<file path="config.mk">
export PLATFORM = asap7
export DESIGN_NAME = mig_eval_seq_flat
export DESIGN_NICKNAME = d
export VERILOG_FILES = /design/src/rtl/mig_eval_seq_if.sv /design/src/rtl/mig_eval_seq.sv /design/src/flat_wrapper.sv
export SDC_FILE = /design/constraint.sdc
export NUM_CORES = 1
export LEC_CHECK = 0
export ABC_AREA = 1
export BUFFER_PORTS_ARGS = -buffer_cell BUFx2_ASAP7_75t_R
export CORE_MARGIN = 0.75
export CORE_UTILIZATION = 56
export CORNER = BC
export CTS_CLUSTER_SIZE = 16
export DETAILED_ROUTE_END_ITERATION = 8
export PLACE_DENSITY_LB_ADDON = 0.05
export RECOVER_POWER = 100
export SLEW_MARGIN = 20
export SYNTH_ARGS = -nofsm -noshare
export SYNTH_HDL_FRONTEND = slang
export SYNTH_SLANG_ARGS = --single-unit
</file>
<file path="constraint.sdc">
# times in ps, capacitances in fF
create_clock -name clk -period 260 [get_ports clk]
set_input_delay 26 -clock clk [delete_from_list [all_inputs] [get_ports clk]]
set_output_delay 26 -clock clk [all_outputs]
set_load 1 [all_outputs]
</file>
<file path="src/rtl/mig_eval_seq_if.sv">
// Handshake and configuration bundle for the majority-inverter-graph evaluator.
// The master side drives configuration, input vectors and the result-ready signal.
// The slave side (the evaluator) returns in_ready, the result and cfg_err.
interface mig_eval_seq_if #(
  parameter int NIN    = 7,
  parameter int NNODES = 8
);
  localparam int SELW = $clog2(NIN + NNODES + 1);
  localparam int AW   = $clog2(NNODES);
  localparam int LW   = $clog2(NNODES + 1);
  localparam int CW   = 3 * SELW + 3;

  logic          cfg_we;
  logic [AW-1:0] cfg_addr;
  logic [CW-1:0] cfg_data;
  logic          cfg_len_we;
  logic [LW-1:0] cfg_len;
  logic          cfg_oinv;
  logic          cfg_err;

  logic           in_valid;
  logic           in_ready;
  logic [NIN-1:0] in_x;

  logic out_valid;
  logic out_ready;
  logic out_bit;

  modport master (
    output cfg_we, cfg_addr, cfg_data, cfg_len_we, cfg_len, cfg_oinv,
    output in_valid, in_x, out_ready,
    input  cfg_err, in_ready, out_valid, out_bit
  );

  modport slave (
    input  cfg_we, cfg_addr, cfg_data, cfg_len_we, cfg_len, cfg_oinv,
    input  in_valid, in_x, out_ready,
    output cfg_err, in_ready, out_valid, out_bit
  );
endinterface

</file>
<file path="src/rtl/mig_eval_seq.sv">
// Sequential majority-inverter-graph evaluator.
// A small program of majority nodes is loaded while idle.  Each accepted input
// vector is then evaluated one node per clock, and the last node
// (optionally inverted) is returned over a valid/ready handshake.
module mig_eval_seq #(
  parameter int NIN    = 7,
  parameter int NNODES = 8
) (
  input  logic           clk,
  input  logic           rst_n,
  mig_eval_seq_if.slave  bus
);
  localparam int SELW = $clog2(NIN + NNODES + 1);
  localparam int AW   = $clog2(NNODES);
  localparam int LW   = $clog2(NNODES + 1);
  localparam int CW   = 3 * SELW + 3;

  typedef enum logic [1:0] {IDLE, EVAL, DONE} state_t;

  state_t            state_q;
  logic [AW-1:0]     ptr_q;
  logic [LW-1:0]     len_q;
  logic              oinv_q;
  logic [CW-1:0]     prog_q [NNODES];
  logic [NNODES-1:0] node_q;
  logic [NIN-1:0]    x_q;
  logic              out_valid_q;
  logic              out_bit_q;
  logic              cfg_err_q;

  logic          cfg_any;
  logic          in_ready;
  logic [CW-1:0] entry;
  logic          op_a, op_b, op_c, maj;
  logic [LW-1:0] len_m1;
  logic          last;
  logic          final_bit;
  logic [LW-1:0] len_clamp;
  logic          addr_ok;

  // Operand index: 0 is constant 0, then primary inputs, then nodes; anything past is 0.
  function automatic logic pick(input logic [SELW-1:0] sel,
                                input logic [NIN-1:0] xv,
                                input logic [NNODES-1:0] nv);
    logic r;
    r = 1'b0;
    for (int k = 0; k < NIN; k++)
      if (int'(sel) == k + 1) r = xv[k];
    for (int k = 0; k < NNODES; k++)
      if (int'(sel) == NIN + 1 + k) r = nv[k];
    return r;
  endfunction

  assign cfg_any       = bus.cfg_we | bus.cfg_len_we;
  assign in_ready      = (state_q == IDLE) && !cfg_any;
  assign bus.in_ready  = in_ready;
  assign bus.out_valid = out_valid_q;
  assign bus.out_bit   = out_bit_q;
  assign bus.cfg_err   = cfg_err_q;

  // Majority of the node under the pointer, plus decoded config and result helpers.
  always_comb begin
    // NOTE: every combinational output gets a default first so no path leaves it unassigned (no latch).
    entry     = prog_q[ptr_q];
    op_a      = pick(entry[SELW-1:0],        x_q, node_q) ^ entry[3*SELW];
    op_b      = pick(entry[2*SELW-1:SELW],   x_q, node_q) ^ entry[3*SELW+1];
    op_c      = pick(entry[3*SELW-1:2*SELW], x_q, node_q) ^ entry[3*SELW+2];
    maj       = (op_a & op_b) | (op_a & op_c) | (op_b & op_c);
    len_m1    = len_q - 1'b1;
    last      = (LW'(ptr_q) == len_m1);
    final_bit = (len_q == '0) ? oinv_q : (node_q[len_m1[AW-1:0]] ^ oinv_q);
    len_clamp = (int'(bus.cfg_len) > NNODES) ? LW'(NNODES) : bus.cfg_len;
    addr_ok   = (int'(bus.cfg_addr) < NNODES);
  end

  // Control FSM, program store, node registers and registered outputs.
  always_ff @(posedge clk or negedge rst_n) begin
    if (!rst_n) begin
      state_q     <= IDLE;
      ptr_q       <= '0;
      len_q       <= '0;
      oinv_q      <= 1'b0;
      node_q      <= '0;
      x_q         <= '0;
      out_valid_q <= 1'b0;
      out_bit_q   <= 1'b0;
      cfg_err_q   <= 1'b0;
      // NOTE: the program store is reset on purpose: after reset it must read as an empty program.
      for (int i = 0; i < NNODES; i++) prog_q[i] <= '0;
    end else begin
      // NOTE: non-blocking assignments throughout, so every read sees the pre-edge value.
      cfg_err_q <= 1'b0;
      case (state_q)
        IDLE: begin
          if (bus.cfg_we) begin
            if (addr_ok) prog_q[bus.cfg_addr] <= bus.cfg_data;
            else         cfg_err_q <= 1'b1;
          end
          if (bus.cfg_len_we) begin
            len_q  <= len_clamp;
            oinv_q <= bus.cfg_oinv;
          end
          if (bus.in_valid && in_ready) begin
            x_q     <= bus.in_x;
            node_q  <= '0;
            ptr_q   <= '0;
            state_q <= (len_q != '0) ? EVAL : DONE;
          end
        end
        EVAL: begin
          if (cfg_any) cfg_err_q <= 1'b1;
          node_q[ptr_q] <= maj;
          if (last) state_q <= DONE;
          else      ptr_q   <= ptr_q + 1'b1;
        end
        DONE: begin
          if (cfg_any) cfg_err_q <= 1'b1;
          // The first DONE cycle publishes the result; later cycles wait for the consumer.
          if (!out_valid_q) begin
            out_valid_q <= 1'b1;
            out_bit_q   <= final_bit;
          end else if (bus.out_ready) begin
            out_valid_q <= 1'b0;
            state_q     <= IDLE;
          end
        end
        default: state_q <= IDLE;
      endcase
    end
  end
endmodule
</file>
<file path="src/flat_wrapper.sv">
// flat-port wrapper written by rule: the top's interface ports become plain ports
module mig_eval_seq_flat 
#(
  parameter int NIN    = 7,
  parameter int NNODES = 8
)
  (clk, rst_n, bus_cfg_we, bus_cfg_addr, bus_cfg_data, bus_cfg_len_we, bus_cfg_len, bus_cfg_oinv, bus_in_valid, bus_in_x, bus_out_ready, bus_cfg_err, bus_in_ready, bus_out_valid, bus_out_bit);
  mig_eval_seq_if #(.NIN(NIN), .NNODES(NNODES)) bus_i ();
  input  logic clk;
  input  logic rst_n;
  input wire logic [$bits(bus_i.cfg_we)-1:0] bus_cfg_we;
  input wire logic [$bits(bus_i.cfg_addr)-1:0] bus_cfg_addr;
  input wire logic [$bits(bus_i.cfg_data)-1:0] bus_cfg_data;
  input wire logic [$bits(bus_i.cfg_len_we)-1:0] bus_cfg_len_we;
  input wire logic [$bits(bus_i.cfg_len)-1:0] bus_cfg_len;
  input wire logic [$bits(bus_i.cfg_oinv)-1:0] bus_cfg_oinv;
  input wire logic [$bits(bus_i.in_valid)-1:0] bus_in_valid;
  input wire logic [$bits(bus_i.in_x)-1:0] bus_in_x;
  input wire logic [$bits(bus_i.out_ready)-1:0] bus_out_ready;
  output wire logic [$bits(bus_i.cfg_err)-1:0] bus_cfg_err;
  output wire logic [$bits(bus_i.in_ready)-1:0] bus_in_ready;
  output wire logic [$bits(bus_i.out_valid)-1:0] bus_out_valid;
  output wire logic [$bits(bus_i.out_bit)-1:0] bus_out_bit;
  assign bus_i.cfg_we = bus_cfg_we;
  assign bus_i.cfg_addr = bus_cfg_addr;
  assign bus_i.cfg_data = bus_cfg_data;
  assign bus_i.cfg_len_we = bus_cfg_len_we;
  assign bus_i.cfg_len = bus_cfg_len;
  assign bus_i.cfg_oinv = bus_cfg_oinv;
  assign bus_i.in_valid = bus_in_valid;
  assign bus_i.in_x = bus_in_x;
  assign bus_i.out_ready = bus_out_ready;
  assign bus_cfg_err = bus_i.cfg_err;
  assign bus_in_ready = bus_i.in_ready;
  assign bus_out_valid = bus_i.out_valid;
  assign bus_out_bit = bus_i.out_bit;
  mig_eval_seq #(.NIN(NIN), .NNODES(NNODES)) u_core (.clk(clk), .rst_n(rst_n), .bus(bus_i));
endmodule
</file>
### Yosys cells after proc, flatten, opt, wreduce, memory -nomap -nowiden

Cells that the tools add are included.
Widths: inputs -> output; s select.

* logic and storage cells: 182
* input bits: 36
* flip-flop bits (word level): 148

* mux-type cells: 73
* bitwise logic cells: 13
* add/subtract/negate cells: 2
* order comparisons: 7
* equality and inequality tests: 53
* reductions and logical operators: 17

Operators by type and width (number)
* $bwmux 120: 1
* $eq 4x4->1 const B: 24
* $mux 1: 52
* $eq 4x3->1 const B: 12
* $bmux 15 s3: 1
* $demux 15 s3: 1
* $mux 15: 3
* $eq 4x2->1 const B: 6
* $pmux 8 s2: 1
* $eq 4x1->1 const B: 3
* $mux 2: 5
* $reduce_and 2->1: 5
* $bwmux 8: 1
* $ge 4x4->1 const B: 2
* $lt 3x4->1 const B: 2
* $mux 8: 1
* $not 3->4: 2
* $mux 3: 2
* $ne 2x2->1 const B: 3
* $pmux 2 s3: 1
* $pmux 3 s2: 1
* $eq 3x4->1: 1
* $gt 4x4->1 const B: 1
* $logic_and 1x1->1: 4
* 22 further kinds: 30

### Longest topological paths before layout

Gate-level depths: netlist (run 1).

* word-level depth: 26
* gate-level depth with buffers: 17
* depth with buffers taken out: 16

### Worst setup path before layout (run 1)

No wires, ideal clock.

* path type: register to register
* start point: reg u_core.ptr_q[0]
* end point: reg u_core.node_q[0]
* cell stages (with the launch flop): 16
* slack: -22.8 ps
* clock period less this slack: 282.8 ps
* data required time: 244.8 ps
* arrival: 267.6 ps
* cells stage by stage: DFFASRHQNx1 > BUFx3 > NAND2x1 > AOI21x1 > OAI21x1 > NAND2x2 > NAND2x2 > INVx2 > NAND2x1 > AOI21x1 > OAI21x1 > OAI21x1 > XOR2x2 > OAI21x1 > NAND2x2 > OAI21x1

* word-level cells in the longest chain between the ends: 26
* elaborated cells between the ends (all ways): 109
* classes of those cells: order compare (2); eq/ne (45); mux (52); bitwise (9); reduce/logical (1)

Ends and longest elaborated chain
* start, declared: line mig_eval_seq.sv:21 `logic [AW-1:0] ptr_q;`
* start signal, assigned: line mig_eval_seq.sv:114 `else ptr_q <= ptr_q + 1'b1;`
* $not 3->4 (implied by the code): line mig_eval_seq.sv:64 `entry = prog_q[ptr_q];`
* $bmux 15 s3: line mig_eval_seq.sv:64
* $mux 15 (implied by the code) (2 in a row): line mig_eval_seq.sv:64
* $eq 4x2->1: line mig_eval_seq.sv:48 `if (int'(sel) == k + 1) r = xv[k];`
* $mux 1 (7 in a row): line mig_eval_seq.sv:48
* $mux 1 (8 in a row): line mig_eval_seq.sv:50 `if (int'(sel) == NIN + 1 + k) r = nv[k];`
* $xor 1x1->1 (on tied branches): line mig_eval_seq.sv:65, mig_eval_seq.sv:66, mig_eval_seq.sv:67
* $and 1x1->1: line mig_eval_seq.sv:68 `maj = (op_a & op_b) | (op_a & op_c) | (op_b & op_c);`
* $or 1x1->1 (2 in a row): line mig_eval_seq.sv:68
* $bwmux 8 (*): line mig_eval_seq.sv:112 `node_q[ptr_q] <= maj;`
* $pmux 8 s2 (*): line mig_eval_seq.sv:93 `case (state_q)`
* end signal, assigned by index: line mig_eval_seq.sv:112
* end, declared: line mig_eval_seq.sv:25 `logic [NNODES-1:0] node_q;`

Every way passes the cells marked *; elsewhere a longest branch is shown, timed or not. The select of a mux whose other input is x is not followed.
A chain may end at the register's enable or synchronous reset.

### Final worst setup path (run 1)

* start point: reg u_core.ptr_q[0]
* end point: reg u_core.node_q[4]

Same word-level chain as after synthesis.

==> results of run 1 <==
[area by class of cell]
type / instances / area share
clock buffers: 18 / 0.0221
clock inverters: 14 / 0.0187
inverters: 141 / 0.0384
multi-input cells: 685 / 0.414
flip-flops and latches: 148 / 0.344
well taps: 114 / 0.0204
tie cells: 148 / 0.0397
repair buffers: 200 / 0.103
[flip-flops by register name, indices dropped and copies added (netlist names)]
signal                flops
u_core.len_q              4
u_core.bus.out_valid      1
u_core.bus.out_bit        1
u_core.state_q            2
u_core.prog_q           120
u_core.ptr_q              3
u_core.oinv_q             1
u_core.x_q                7
u_core.bus.cfg_err        1
u_core.node_q             8
[metal layers]
metal | part of all wire | wire length [um]
M4 | 0.096 | 270
M7 | 0 | 0
M6 | 0 | 0
M5 | 0.0089 | 25
M3 | 0.51 | 1430
M2 | 0.38 | 1070
[what timing repair did]
action                                 in CTS  in global routing
endpoints found under the hold margin     109                  5
setup endpoints to repair                   8                  8
pin swaps                                   0                  2
hold buffers                               68                  4
gates resized for setup                     0                  2
[worst max-delay path, stage by stage (launching register included)]
cell	delay, ps
DFFASRHQNx1	51
BUFx3	30
NOR2x1	16
OAI21x1	13
AOI21x1	13
NOR2x2	19
NOR2x2	21
NAND2x1	18
NAND2x1	9
OAI21x1	11
NAND2x1	8
NOR2x1	9
OAI21x1	8
NAND2x1	12
OAI21x1	12
NAND2x2	23
OAI21x1	10
[where the power goes]
group,switching [W],internal [W]
Sequential,0.000337,0.00148
Combinational,0.00199,0.00161
Clock,0.000415,0.000437
Total,0.00274,0.00352
[path summary, 6_finish.rpt]
path,from,endpoint,slack (ps)
max in group asynchronous,rst_n,u_core.prog_q[69]$_DFFE_PN0P_,174
min in group asynchronous,rst_n,u_core.ptr_q[2]$_DFFE_PN0P_,12
min,bus_cfg_data[0],u_core.prog_q[30]$_DFFE_PN0P_,2
min reg2reg,u_core.bus.out_bit$_DFFE_PN0P_,u_core.bus.out_bit$_DFFE_PN0P_,38
max,u_core.ptr_q[0]$_DFFE_PN0P_,u_core.node_q[4]$_DFFE_PN0P_,-42
max reg2reg,u_core.ptr_q[0]$_DFFE_PN0P_,u_core.node_q[4]$_DFFE_PN0P_,-42
[through the flow]
stage / TNS (ps) / power [W] / std cells
6_report: -332 / 0.00626 / 1468
5_1_grt: -416 / 0.00648 / 1468
4_1_cts: -322 / 0.00625 / 1464
3_5_place_dp: -282 / 0.00536 / 1364
3_3_place_gp: -267 / 0.00534 / 1364
2_1_floorplan: -182 / 0.00474 / 1172
[cells by family (layout without fill, tap and decap cells)]
family,Yosys count,in the layout,share of synthesized area
XOR/XNOR,5,5,0.00597
AO/OA/AOI/OAI,320,320,0.250
flip-flops,148,148,0.418
AND/OR/NAND/NOR,360,360,0.246
buffers and inverters,191,373,0.0799
other,1,148,0.000326
[cells in the final DEF, fill, tap and decap left out, types with 8 or more instances in the layout]
cell type	n
AND2x2	12
AND3x1	23
AO21x1	104
AOI21x1	50
BUFx10	16
BUFx2	125
BUFx3	56
BUFx6f	19
DFFASRHQNx1	148
INVx1	135
NAND2x1	132
NAND3x1	12
NOR2x1	156
OA21x2	76
OAI21x1	68
OR3x1	8
TIEHIx1	148
==> metrics.cfg, run 1 <==
[outcome]
status = finished, violations left
failed_checks = negative setup slack

[synth]
synth_top_area_frac = 0.418
netlist.top_cell.by_area = DFFASRHQNx1
dominantRegCellSynth = DFFASRHQNx1
synth-seq-cells = 148
netlist_instances = 1025
ys_types = 32
synthTopCellsByCount = NOR2x1 (158), DFFASRHQNx1 (148), INVx1 (135)
synth_area_leaders = DFFASRHQNx1 (42%), NOR2x1 (10%), NAND2x1 (8.7%)
synth-seq-area-share = 0.418
yosys_warnings = 1
synth.avg_cell_area_um2 = 0.131
syn_area_um2 = 134
synthArstFlopShare = 1.00
yosysMostFrequentCell = NOR2x1

[placement]
place.gp.congestion = 0.588
pre_cts_ws_ps = -36.0
hpwl_mm = 1.97
placed_area_um2 = 152
portBuffers = 39

[sta]
max_slew.worst_pin.slew_ps = 210
final.min_clock_period_ps = 302
worst_clock_skew_ps = 8.45
hold_slack_ps = 1.80
slew_violations = 0
relSlewSlack = 0.344
finalHoldViolations = 0
setup_slack_ps = -42.1
rsz0062_at_grt = yes
fin_crit_sh = 1.16
finalSetupViolCount = 8
clock.fmax_mhz = 3310

[finish]
n_fill_cell = 1373
regArea_um2 = 56.1
fin_util = 0.687
layout-drive-gt1-share = 0.260
nets = 1377
final_cell_area_um2 = 163
antenna_cells = 0
area_growth_syn_to_layout_pct = 21.5
multi_input_area_um2 = 67.6

[routing]
drt_iter0_drc = 144
num_vias = 9680
via_per_inst = 6.59
drc_errors = 0
first_pass_iters = 4
ant_nets = 0
wl_per_cell_um = 1.91
wirelength_mm = 2.80

[critical_path]
crit_fanout = 14
start_kind = flip-flop
crit_required_ps = 315
arrival_ps = 357
worst-r2r-cell-count = 16
worst_setup_path_end_kind = flip-flop
crit_type = reg -> reg

[die]
ios = 40
fp.coreArea_um2 = 238
start_util = 0.565
num_rows = 57
die_w_um = 17.0
die_h_um = 17.0
dieArea_um2 = 289

[clocking]
cts_tree = done
clk_pin_slew_ps = 16
htree_levels = 4
cts-root-buf = BUFx4
clock_latency_ps = 67
cts.sinks = 148
postCtsSetupBuffers = 0
clock_path_buffers = 2
cts_made_buffers = 17

[global_route]
use_m2 = 0.306
grt_usage = 0.125
busiest_layer = M2
grt_max_degree = 54
use_m3 = 0.261
grt_pass1_wl_mm = 4.53
grt.m4_usage = 0.0257
first_global_vias = 9010
grt-ovfl-total = 0

[hold_path]
whs_path_depth = 5
hold_class = in -> reg

[run]
maxCapViolCount = 0

[power]
peakVddDrop_uv = 13200
leakage_nw = 83.0
power_density_nw_per_um2 = 38300

Power figures use the tool's default switching activity.
==> inputs of run 2 (changes only) <==
Settings changed: CELL_PAD_IN_SITES_DETAIL_PLACEMENT set to 0, CELL_PAD_IN_SITES_GLOBAL_PLACEMENT set to 2, CORE_UTILIZATION 56 to 38.
==> metrics.cfg, run 2 (synthesized netlist as in run 1, its figures left out) <==
[critical_path]
path_cells = BUFx6f -> BUFx12f -> BUFx6f -> NOR2x1 -> OA21x2 -> OAI21x1 -> NAND2x2 -> BUFx3 -> AOI21x1 -> OAI21x1 -> OAI21x1 -> XOR2x2 -> OAI21x1 -> NAND2x2 -> OAI21x1
r2r_end = u_core.node_q[3]$_DFFE_PN0P_
crit_type = reg -> reg
start_kind = flip-flop
slowest_stage = DFFASRHQNx1
arrival_ps = 347
reg2reg_slack_ps = -40
worst-r2r-cell-count = 15
reg2reg_from = u_core.ptr_q[0]$_DFFE_PN0P_
path_buf_inv = 4
crit_fanout = 24
worst_setup_path_end_kind = flip-flop
max_stage_delay_ps = 42
crit_family = compound AO/OA/AOI/OAI gates
crit_required_ps = 307
cp_common_cell = OAI21x1

[die]
fp.coreArea_um2 = 350
die_h_um = 20.3
dieArea_um2 = 412
ios = 40
die_w_um = 20.3
start_util = 0.384
num_rows = 69

[hold_path]
whs_path_depth = 4
min_to = u_core.prog_q[58]$_DFFE_PN0P_
hold_class = in -> reg
min_from = bus_cfg_data[13]

[power]
power_density_nw_per_um2 = 39400
pwr-share-comb = 0.582
peakVddDrop_uv = 12700
clkPwrFrac = 0.137
intPower_w = 0.00374
totalPowerFinal_w = 0.00651
leakage_nw = 85.5
p_switching_w = 0.00277
power_frac_seq = 0.280
swShare = 0.426

[outcome]
status = finished, violations left
failed_checks = negative setup slack

[sta]
relSlewSlack = 0.497
setup_slack_ps = -39.6
tns_ps = -308
finalHoldViolations = 0
hold_slack_ps = 4.77
rsz0062_at_grt = yes
fin_crit_sh = 1.15
clock.fmax_mhz = 3340
max_slew.worst_pin.slew_ps = 161
slew_violations = 0
final.min_clock_period_ps = 300
finalSetupViolCount = 8
worst_clock_skew_ps = 4.66

[finish]
layout-drive-gt1-share = 0.273
mostFrequentLayoutCell = NOR2x1
regArea_um2 = 56.1
final_cell_mix = NOR2x1 (153), DFFASRHQNx1 (148), TIEHIx1 (148)
largest_register_ffs = 120
final_cell_area_um2 = 165
antenna_cells = 0
regMostFlops = u_core.prog_q
reg_top3 = u_core.prog_q (120), u_core.node_q (8), u_core.x_q (7)
nets = 1391
area_growth_syn_to_layout_pct = 22.9
final_cell_count_no_fill = 1506
n_fill_cell = 1992
multi_input_area_um2 = 68.0

[placement]
place.gp.congestion = 0.559
dp_cells = 1389
placed_area_um2 = 153
portBuffers = 39
hpwl_mm = 2.30

[global_route]
grt-ovfl-total = 0
grt_pass1_wl_mm = 5.01
grt_usage = 0.0996
first_global_vias = 9030
grt_max_degree = 40

[clocking]
clock_latency_ps = 65
cts-root-buf = BUFx4
cts_tree = done
htree_levels = 4
clock_path_buffers = 2
cts.sinks = 148
cts_made_buffers = 17
clk_pin_slew_ps = 13

[routing]
first_pass_iters = 4
wirelength_mm = 3.23
wl_per_cell_um = 2.14
ant_nets = 0
drc_errors = 0
drt_iter0_drc = 150
via_per_inst = 6.51
num_vias = 9803

[run]
maxCapViolCount = 0

[run 2: cell types whose count changed in the layout (fill, tap and decap cells not counted), sizes merged]
cell / before / now
INV: 148 / 150
BUF: 218 / 237
CKINVDC: 7 / 0
[run 2: area by class of cell]
cell class / instances / area share
tie cells: 148 / 0.0392
repair buffers: 214 / 0.114
flip-flops and latches: 148 / 0.340
clock inverters: 9 / 0.00459
clock buffers: 23 / 0.0285
multi-input cells: 685 / 0.412
inverters: 141 / 0.0383
well taps: 138 / 0.0244
[run 2: power groups by stage]
| stage | Sequential [W] | Clock, W | Combinational, W |
|---|---|---|---|
| after floorplan | 0.00179 | 0 | 0.00295 |
| after global placement | 0.00185 | 0 | 0.00355 |
| after detailed placement | 0.00184 | 0 | 0.00355 |
| after CTS | 0.00183 | 0.000909 | 0.00381 |
| after global routing | 0.00185 | 0.000936 | 0.00398 |
| final | 0.00183 | 0.000894 | 0.00379 |
[run 2: what timing repair did]
item | in CTS | in global routing
pin swaps | 15 | 0
endpoints found under the hold margin | 121 | 1
hold buffers | 78 | 1
resized for setup | 32 | 0
gates cloned | 1 | 0
endpoints found under the setup margin | 8 | 8
setup buffers | 5 | 0
[run 2: worst max-delay path by stage]
stage                                           start                            to  cells after the start
after floorplan           u_core.ptr_q[0]$_DFFE_PN0P_  u_core.node_q[0]$_DFFE_PN0P_                     16
after global placement    u_core.ptr_q[0]$_DFFE_PN0P_  u_core.node_q[3]$_DFFE_PN0P_                     16
after detailed placement  u_core.ptr_q[0]$_DFFE_PN0P_  u_core.node_q[6]$_DFFE_PN0P_                     15
after CTS                 u_core.ptr_q[0]$_DFFE_PN0P_  u_core.node_q[3]$_DFFE_PN0P_                     15
after global routing      u_core.ptr_q[0]$_DFFE_PN0P_  u_core.node_q[5]$_DFFE_PN0P_                     16
final                     u_core.ptr_q[0]$_DFFE_PN0P_  u_core.node_q[3]$_DFFE_PN0P_                     15
[run 2: per-layer routing]
layer	wire length, um	vias up	GRT usage	share of wire
M7	0	-	0	0
M6	0	0	0	0
M5	36	0	0.0145	0.011
M4	159	46	0.0234	0.049
M3	1590	327	0.201	0.49
M2	1440	5633	0.247	0.45
M1	-	3797	-	-
[run 2: worst register-to-register path, stage by stage, from the launching register on]
cell,delay (ps)
DFFASRHQNx1,42
BUFx6f,20
BUFx12f,18
BUFx6f,37
NOR2x1,8
OA21x2,17
OAI21x1,10
NAND2x2,16
BUFx3,18
AOI21x1,7
OAI21x1,11
OAI21x1,10
XOR2x2,24
OAI21x1,14
NAND2x2,17
OAI21x1,12
[run 2: per-stage QoR]
stage	worst slack [ps]	util
2_1_floorplan	-22.8	-
3_3_place_gp	-37.1	0.436
3_5_place_dp	-39.3	0.436
4_1_cts	-33.4	0.475
5_1_grt	-49.5	0.472
6_report	-39.6	0.472
==> inputs of run 3 (changes only) <==
Settings changed: SETUP_SLACK_MARGIN set to 5.0.
==> metrics.cfg, run 3 (synthesized netlist as in run 1, its figures left out) <==
[clocking]
cts-root-buf = BUFx4
cts_made_buffers = 17
clk_pin_slew_ps = 13
cts_tree = done
clock_path_buffers = 2
cts.sinks = 148
htree_levels = 4
clock_latency_ps = 65

[critical_path]
start_kind = flip-flop
arrival_ps = 347
worst_setup_path_end_kind = flip-flop
crit_fanout = 24
reg2reg_slack_ps = -40
r2r_end = u_core.node_q[3]$_DFFE_PN0P_
reg2reg_from = u_core.ptr_q[0]$_DFFE_PN0P_
worst-r2r-cell-count = 15
crit_required_ps = 307
crit_type = reg -> reg

[finish]
reg_top3 = u_core.prog_q (120), u_core.node_q (8), u_core.x_q (7)
final_cell_area_um2 = 165
nets = 1391
regMostFlops = u_core.prog_q
final_cell_mix = NOR2x1 (153), DFFASRHQNx1 (148), TIEHIx1 (148)
largest_register_ffs = 120
layout-drive-gt1-share = 0.273
final_cell_count_no_fill = 1506
mostFrequentLayoutCell = NOR2x1
area_growth_syn_to_layout_pct = 22.9
n_fill_cell = 1991
antenna_cells = 0

[routing]
ant_nets = 0
wirelength_mm = 3.23
num_vias = 9803
first_pass_iters = 4
drt_iter0_drc = 150
drc_errors = 0
m2_length_mm = 1.44
wl_per_cell_um = 2.14
via_per_inst = 6.51
dr_wl_m3_mm = 1.59
m4_length_um = 159

[global_route]
grt_max_degree = 40
grt_usage = 0.0996
grt-ovfl-total = 0
first_global_vias = 9030
grt_pass1_wl_mm = 5.01

[sta]
clock.fmax_mhz = 3340
hold_slack_ps = 4.77
relSlewSlack = 0.497
final.min_clock_period_ps = 300
finalHoldViolations = 0
tns_ps = -308
max_slew.worst_pin.slew_ps = 161
rsz0062_at_grt = yes
slew_violations = 0
setup_slack_ps = -39.6
fin_crit_sh = 1.15
finalSetupViolCount = 8
worst_clock_skew_ps = 4.66

[power]
power_density_nw_per_um2 = 39400
totalPowerFinal_w = 0.00651
leakage_nw = 85.6
peakVddDrop_uv = 12700

[placement]
hpwl_mm = 2.30
portBuffers = 39
dp_cells = 1389
place.gp.congestion = 0.559
placed_area_um2 = 153

[die]
die_h_um = 20.3
dieArea_um2 = 412
die_w_um = 20.3
start_util = 0.384
num_rows = 69
fp.coreArea_um2 = 350
ios = 40

[outcome]
status = finished, violations left
failed_checks = negative setup slack

[run]
maxCapViolCount = 0

[hold_path]
hold_class = in -> reg
min_from = bus_cfg_data[13]
min_to = u_core.prog_q[58]$_DFFE_PN0P_
whs_path_depth = 4

## run 3: changes by cell type in the layout (fill, tap and decap cells not counted)
cell / change
BUFx4f: +1
BUFx3: -1
## run 3: what timing repair did
item                                    in CTS  in global routing
hold endpoints to repair                   121                  1
gates resized for setup                     32                  1
pin swaps                                   15                  0
endpoints found under the setup margin       8                  9
setup buffers                                5                  0
cloned                                       1                  0
hold buffers                                78                  1
## run 3: report_power, final
group / switching [W] / internal [W]
clock network: 0.000365 / 0.000530
registers: 0.000348 / 0.00148
logic: 0.00206 / 0.00173
total: 0.00277 / 0.00374
## run 3: critical path, cell delays in order (launching register included)
cell and delay (ps):
DFFASRHQNx1 42, BUFx6f 20, BUFx12f 17, BUFx6f 23
NOR2x1 8, OA21x2 17, OAI21x1 10, NAND2x2 16
BUFx3 16, AOI21x1 6, OAI21x1 11, OAI21x1 10
XOR2x2 24, OAI21x1 14, NAND2x2 17, OAI21x1 12
## run 3: how the worst max path moves through the flow
stage | endpoint | cells after the start | start
floorplan | u_core.node_q[0]$_DFFE_PN0P_ | 16 | u_core.ptr_q[0]$_DFFE_PN0P_
global placement | u_core.node_q[3]$_DFFE_PN0P_ | 16 | u_core.ptr_q[0]$_DFFE_PN0P_
detailed placement | u_core.node_q[6]$_DFFE_PN0P_ | 15 | u_core.ptr_q[0]$_DFFE_PN0P_
CTS | u_core.node_q[3]$_DFFE_PN0P_ | 15 | u_core.ptr_q[0]$_DFFE_PN0P_
global route | u_core.node_q[5]$_DFFE_PN0P_ | 16 | u_core.ptr_q[0]$_DFFE_PN0P_
finish | u_core.node_q[3]$_DFFE_PN0P_ | 15 | u_core.ptr_q[0]$_DFFE_PN0P_
## run 3: cell type report
cell class,count,area (um2),area share
clock buffer,23,4.71,0.0285
tap,138,4.02,0.0244
multi-input combinational,685,68.0,0.412
timing repair buffer,214,18.8,0.114
tie,148,6.47,0.0392
inverter,141,6.33,0.0383
sequential,148,56.1,0.340
clock inverter,9,0.758,0.00459
## run 3: metrics by stage
stage	util	setup WS, ps
floorplan	-	-22.8
global placement	0.436	-37.1
detailed placement	0.436	-39.3
CTS	0.475	-33.4
global route	0.472	-49.5
finish	0.472	-39.6
## run 3: layer usage
layer	share of wire	global-route usage
M2	0.45	0.247
M3	0.49	0.201
M6	0	0
M5	0.011	0.0145
M7	0	0
M4	0.049	0.0234
